`config.mk`:
```
export PLATFORM = ihp-sg13g2
export DESIGN_NAME = buzzer_multitom
export DESIGN_NICKNAME = d
export VERILOG_FILES = /design/src/rtl/buzzer_pkg.sv /design/src/rtl/buzzer_multitom_divisor.sv /design/src/rtl/buzzer_multitom.sv
export SDC_FILE = /design/constraint.sdc
export NUM_CORES = 1
export LEC_CHECK = 0
export CAP_MARGIN = 40
export CORE_MARGIN = 24
export CORE_UTILIZATION = 30
export DETAILED_ROUTE_END_ITERATION = 10
export DONT_BUFFER_PORTS = 1
export PLACE_DENSITY = 0.42
export SYNTH_ARGS = -nofsm -noshare
export SYNTH_HDL_FRONTEND = slang
export SYNTH_SLANG_ARGS = --single-unit
```
`constraint.sdc`:
```
create_clock -name clock -period 2.2 [get_ports clock]
set_input_delay 0.33 -clock clock [delete_from_list [all_inputs] [get_ports clock]]
set_output_delay 0.33 -clock clock [all_outputs]
set_load 0.01 [all_outputs]
```
`src/rtl/buzzer_pkg.sv`:
```
// Shared definitions for the panel buzzer tone generator.
//   estado_t           : sequencer state encoding (OCIOSO/TOM/PAUSA/FIM)
//   meio_periodo_calc  : half-period in clock cycles of tone 'indice', clamped to >= 1
//   clog2_min1         : ceiling log2, never below 1 (safe as a vector width)
// Optional feature macro used by the top: BUZZER_PAUSA_EN.
package buzzer_pkg;

  typedef enum logic [1:0] {
    OCIOSO = 2'd0,
    TOM    = 2'd1,
    PAUSA  = 2'd2,
    FIM    = 2'd3
  } estado_t;

  // Tone i runs at base_hz*(i+1); a square wave needs two half periods per cycle.
  function automatic int unsigned meio_periodo_calc(input int unsigned clock_hz,
                                                    input int unsigned base_hz,
                                                    input int unsigned indice);
    int unsigned hp;
    hp = clock_hz / (2 * base_hz * (indice + 1));
    if (hp == 0) hp = 1;
    return hp;
  endfunction

  function automatic int unsigned clog2_min1(input int unsigned v);
    int unsigned r;
    r = 0;
    for (int i = 0; i < 32; i++) begin
      if ((64'(1) << i) < 64'(v)) r = i + 1;
    end
    if (r == 0) r = 1;
    return r;
  endfunction

endpackage

```
`src/rtl/buzzer_multitom_divisor.sv`:
```
// Programmable half-period divider with toggle flop.
// Ports:
//   clock        in  system clock, rising edge
//   reset        in  synchronous, active-high
//   habilita     in  count enable; low clears counter and output
//   reinicia     in  restart request; clears counter and output on this edge
//   meio_periodo in  half period in cycles (>= 1)
//   pulso        out square wave, toggles each time the counter wraps
module buzzer_divisor #(
  parameter int unsigned W = 8
) (
  input  logic         clock,
  input  logic         reset,
  input  logic         habilita,
  input  logic         reinicia,
  input  logic [W-1:0] meio_periodo,
  output logic         pulso
);

  logic [W-1:0] cont_q;
  logic         pulso_q;

  always_ff @(posedge clock) begin
    if (reset || reinicia || !habilita) begin
      cont_q  <= '0;
      pulso_q <= 1'b0;
    end else if (cont_q >= meio_periodo - W'(1)) begin
      // >= rather than == so a stale count above a new limit still wraps
      cont_q  <= '0;
      pulso_q <= ~pulso_q;
    end else begin
      cont_q  <= cont_q + W'(1);
    end
  end

  assign pulso = pulso_q;

endmodule

```
`src/rtl/buzzer_multitom.sv`:
```
// Panel buzzer tone generator: N_TONS one-hot selectable square-wave tones.
// Continuous mode follows the live selector while conta=1; timed mode plays a
// latched tone for DUR cycles, 1-15 times, after a one-cycle tocar pulse.
// Ports:
//   clock, reset (sync, active-high)
//   conta        in  continuous-mode enable (level)
//   tocar        in  start timed sequence (1-cycle pulse)
//   seletor      in  one-hot tone select, lowest set bit wins, 0 = silence
//   repeticoes   in  beep count for timed mode, 0 treated as 1
//   pulso        out square wave to the buzzer pin
//   ocupado      out high while a timed sequence runs
//   fim          out 1-cycle pulse when a timed sequence completes
// Config macro: BUZZER_PAUSA_EN inserts a silent DUR-cycle pause between beeps.
// Handshake: ocupado is high for every TOM/PAUSA cycle; fim is high only in the
// single FIM cycle that follows; tocar is accepted only while ocupado=0 and fim=0.
// The sequencer state is held in estado_q for external checkers.
module buzzer_multitom
  import buzzer_pkg::*;
#(
  parameter int unsigned CLOCK_FREQ = 50_000_000,
  parameter int unsigned N_TONS     = 4,
  parameter int unsigned FREQ_BASE  = 500,
  parameter int unsigned DURACAO_MS = 200
) (
  input  logic              clock,
  input  logic              reset,
  input  logic              conta,
  input  logic              tocar,
  input  logic [N_TONS-1:0] seletor,
  input  logic [3:0]        repeticoes,
  output logic              pulso,
  output logic              ocupado,
  output logic              fim
);

  localparam int unsigned DUR_RAW = DURACAO_MS * (CLOCK_FREQ / 1000);
  localparam int unsigned DUR     = (DUR_RAW == 0) ? 1 : DUR_RAW;
  localparam int unsigned DW      = clog2_min1(DUR);
  localparam int unsigned IDXW    = clog2_min1(N_TONS);
  localparam int unsigned HPW     = clog2_min1(meio_periodo_calc(CLOCK_FREQ, FREQ_BASE, 0) + 1);
  localparam logic [DW-1:0] DUR_ULT = DW'(DUR - 1);

  // Half-period lookup, fixed at elaboration
  logic [HPW-1:0] hp_tab [N_TONS];
  for (genvar g = 0; g < N_TONS; g++) begin : g_hp
    assign hp_tab[g] = HPW'(meio_periodo_calc(CLOCK_FREQ, FREQ_BASE, g));
  end

  function automatic logic [IDXW-1:0] menor_bit(input logic [N_TONS-1:0] s);
    logic [IDXW-1:0] r;
    r = '0;
    for (int i = N_TONS - 1; i >= 0; i--) begin
      if (s[i]) r = IDXW'(i);
    end
    return r;
  endfunction

  estado_t           estado_q, estado_d;
  logic [DW-1:0]     dur_q, dur_d;
  logic [3:0]        rep_q, rep_d;
  logic [N_TONS-1:0] lat_q, lat_d;
  logic              hab_q;
  logic [IDXW-1:0]   idx_q;

  logic              hab;
  logic              reinicia;
  logic [IDXW-1:0]   idx;
  logic [HPW-1:0]    hp_sel;

  always_comb begin
    estado_d = estado_q;
    dur_d    = dur_q;
    rep_d    = rep_q;
    lat_d    = lat_q;
    ocupado  = 1'b0;
    fim      = 1'b0;
    hab      = 1'b0;
    reinicia = 1'b0;
    idx      = '0;

    case (estado_q)
      OCIOSO: begin
        if (tocar) begin
          // hab stays low so the divider is cleared for the first beep
          lat_d    = seletor;
          rep_d    = (repeticoes == 4'd0) ? 4'd1 : repeticoes;
          dur_d    = '0;
          estado_d = TOM;
        end else if (conta) begin
          hab      = |seletor;
          idx      = menor_bit(seletor);
          // a different tone restarts the wave; silence->tone needs nothing
          // because the divider was already cleared while silent
          reinicia = hab && hab_q && (idx != idx_q);
        end
      end

      TOM: begin
        ocupado = 1'b1;
        idx     = menor_bit(lat_q);
        // dropping enable on the last cycle clears the divider so the next
        // beep (or pause / FIM) starts from counter 0, pulso 0
        hab     = (|lat_q) && (dur_q != DUR_ULT);
        if (dur_q == DUR_ULT) begin
          dur_d = '0;
          rep_d = rep_q - 4'd1;
          if (rep_q > 4'd1) begin
`ifdef BUZZER_PAUSA_EN
            estado_d = PAUSA;
`else
            estado_d = TOM;
`endif
          end else begin
            estado_d = FIM;
          end
        end else begin
          dur_d = dur_q + DW'(1);
        end
      end

`ifdef BUZZER_PAUSA_EN
      PAUSA: begin
        ocupado = 1'b1;
        if (dur_q == DUR_ULT) begin
          dur_d    = '0;
          estado_d = TOM;
        end else begin
          dur_d = dur_q + DW'(1);
        end
      end
`endif

      FIM: begin
        fim      = 1'b1;
        estado_d = OCIOSO;
      end

      default: estado_d = OCIOSO;
    endcase
  end

  always_ff @(posedge clock) begin
    if (reset) begin
      estado_q <= OCIOSO;
      dur_q    <= '0;
      rep_q    <= '0;
      lat_q    <= '0;
      hab_q    <= 1'b0;
      idx_q    <= '0;
    end else begin
      estado_q <= estado_d;
      dur_q    <= dur_d;
      rep_q    <= rep_d;
      lat_q    <= lat_d;
      hab_q    <= hab;
      idx_q    <= idx;
    end
  end

  assign hp_sel = hp_tab[idx];

  buzzer_divisor #(.W(HPW)) u_divisor (
    .clock        (clock),
    .reset        (reset),
    .habilita     (hab),
    .reinicia     (reinicia),
    .meio_periodo (hp_sel),
    .pulso        (pulso)
  );

endmodule

```
==> results.py <==
metrics = {
    "status": {
        "status": "finished clean",
    },
    "place": {
        "post-place-ws_ns": 0.123,
        "placed_cell_area_um2": 6320,
        "gp_congestion": 0.508,
        "io_buffers": 0,
        "place_inst": 452,
        "dp.final_hpwl_um": 8160,
    },
    "critical_path": {
        "slowest_delay_ns": 0.27,
        "cp_slowest_cell": "o21ai_1",
        "critPathTopFamily": "compound AO/OA/AOI/OAI gates",
        "worst-endpoint-required_ns": 2.25,
        "crit_path_start_kind": "flop",
        "cp.arrival_ns": 2.00,
        "crit_fanout": 8,
        "critPathKind": "reg2reg",
        "path_common_cell": "o21ai_1",
        "timing.rr.start": "estado_q[1]",
        "cp.buffers_inverters": 2,
        "crit_chain": "nand2b_1 > nor4_2 > or2_1 > buf_1 > xnor2_1 > o21ai_1 > o21ai_1 > o21ai_1 > buf_1 > a21oi_1",
        "crit_start": "estado_q[1]",
        "end_kind": "flop",
    },
    "route": {
        "wire_per_inst_um": 23.1,
        "wirelength_metal2_um": 5160,
        "via_per_inst": 5.91,
        "final_antenna_net_count": 0,
        "wl_um": 10700,
        "wl_metal4_um": 84,
        "wl_metal3_um": 5480,
        "dr.pass1.iters": 4,
        "drt_iter0_drc": 86,
        "drc": 0,
        "vias": 2747,
    },
    "final_layout": {
        "nFillCells": 1276,
        "area_growth_pct": 10.8,
        "design_area_um2": 6560,
        "final_cells": 465,
        "final_util_pct": 34.4,
        "num_antenna_cells": 0,
        "final_nets": 477,
        "drive_above_1_share_pct": 3.87,
    },
    "global_route": {
        "grt_pass1_wl_um": 17300,
        "grt_pass1_vias": 2800,
        "track_usage_pct": 4.18,
        "antenna_found_initial": 0,
        "overflow": 0,
        "grt_max_degree": 24,
    },
    "yosys": {
        "synthMuxAreaShare_pct": 0.613,
        "synth_cell_types": 33,
        "synth_compound_area_share_pct": 13.6,
        "synth_top_cell_area_share_pct": 44.7,
        "synth_area_per_cell_um2": 14.9,
        "yosysMostFrequentCell": "dfrbpq_1",
        "yosys.area.top_type": "dfrbpq_1",
        "ys_seq_area_share_pct": 44.7,
        "synth_area_um2": 5920,
        "synth_simple_gate_area_share_pct": 29.8,
        "netlist_top_cells_area": "dfrbpq_1, nand2_1, a21oi_1",
        "synthXorXnorAreaFrac_pct": 6.87,
        "ys_top_cells_by_count": "dfrbpq_1, nand2_1, nor2_1",
        "synth_comb_area_leader": "simple AND/OR/NAND/NOR gates",
        "syn_inst": 396,
        "ys_ff_latch": 54,
        "synth_flop_cell": "dfrbpq_1",
        "ys_warn_count": 1,
    },
    "hold_path": {
        "holdCritPathClass": "in2reg",
        "holdCritStartpoint": "reset",
    },
    "timing": {
        "relSlewSlack_pct": 85.0,
        "setup_violations": 0,
        "fanout_violations": 0,
        "drv_slew": 0,
        "whs_ns": 0.205,
        "finalCriticalPeriod_ns": 1.95,
        "tightest_slew_ns": 0.377,
        "clock_skew_ns": 0.00546,
        "setup_ws_ns": 0.250,
        "post-route-period-util_pct": 88.6,
        "finalHoldViolations": 0,
        "rsz0062_at_grt": "false",
        "clock.fmax_ghz": 0.513,
        "final.setup.tns_ns": 0,
    },
    "power_and_ir_drop": {
        "finalPower_mw": 2.03,
        "powerDensity_nw_per_um2": 309,
        "peakVddDrop_uv": 5930,
        "p_leak_nw": 796,
    },
    "flow_run": {
        "cap_violations": 0,
    },
    "clocking": {
        "cts_resized": 0,
        "htreeDepth": 3,
        "cts_buffer_depth": 2,
        "numCtsBuffers": 9,
        "clockRootBuffer": "buf_8",
        "cts.sinks": 54,
        "path_clk_slew_ns": 0.03,
        "cts_tree": "built",
        "cts_setup_buffers": 0,
        "ctsHoldBuffers": 0,
        "clk_latency_ns": 0.18,
    },
    "floorplanning": {
        "boundaryPins": 15,
        "initial_utilization_pct": 31.0,
        "die_height_um": 188,
        "fp-row-count": 36,
        "dieArea_um2": 35500,
        "die_x_um": 188,
        "core_um2": 19100,
        "taps": 0,
    },
}
[per-layer routing]
| metal | vias up | global-route usage [%] | part of all wire [%] |
|---|---|---|---|
| Metal5 | - | 0 | 0 |
| Metal3 | 22 | 7.73 | 51 |
| Metal1 | 1500 | - | - |
| Metal2 | 1225 | 9.10 | 48 |
| Metal4 | 0 | 0 | 0.78 |
[registers in the layout (all words and copies together), names as in the netlist]
signal and flops:
lat_q 4, idx_q 2, rep_q 4, u_divisor.cont_q 16, hab_q 1, estado_q 2
u_divisor.pulso 1, dur_q 24
[cell type report]
type / instances / area (um^2) / share of cell area [%]
clock inverters: 2 / 10.9 / 0.166
tie cells: 54 / 392 / 5.98
inverters: 22 / 120 / 1.83
multi-input cells: 304 / 3010 / 45.9
clock buffers: 9 / 212 / 3.24
flip-flops and latches: 54 / 2650 / 40.3
repair buffers: 20 / 165 / 2.52
[cells in the final DEF, fill, tap and decap left out, drive strengths merged, types with 6 or more instances in the layout]
| master | instances |
|---|---|
| xor2 | 9 |
| dfrbpq | 54 |
| buf | 29 |
| a21oi | 38 |
| a221oi | 7 |
| inv | 24 |
| a22oi | 7 |
| nand3b | 6 |
| o21ai | 23 |
| nor2 | 41 |
| or2 | 9 |
| and2 | 11 |
| nand4 | 10 |
| tiehi | 54 |
| nor3 | 16 |
| nand2b | 11 |
| xnor2 | 19 |
| nand3 | 9 |
| a21o | 6 |
| nand2 | 50 |
| nor4 | 14 |
[power breakdown]
group          internal [mW]  total, mW  switching (mW)
Combinational         0.0394      0.111          0.0712
Sequential              1.35       1.36          0.0110
Clock                  0.304      0.557           0.252
Total                   1.69       2.03           0.334
[path summary, 6_finish.rpt]
path	cells after the start	slack, ns	end
setup / recovery	10	0.25	u_divisor.cont_q[11]
hold / removal	1	0.21	idx_q[1]
hold reg to reg	1	0.30	dur_q[0]
setup reg to reg	10	0.25	u_divisor.cont_q[11]
[worst reg2reg max path, stage delays in order, from the launching register on]
cell and delay (ns):
dfrbpq_1 0.22, nand2b_1 0.14, nor4_2 0.23, or2_1 0.20, buf_1 0.15, xnor2_1 0.08
o21ai_1 0.11, o21ai_1 0.10, o21ai_1 0.27, buf_1 0.24, a21oi_1 0.09
[kinds of logic (layout without fill, tap and decap cells)]
group | after synthesis | count (layout)
xor gates and xnor gates | 28 | 28
buffers and inverters | 37 | 53
muxes | 2 | 2
DFF | 54 | 54
AOI/OAI and AO/OA | 81 | 81
other | 1 | 54
and+or+nand+nor | 193 | 193
(Power assumes the default switching activity.)
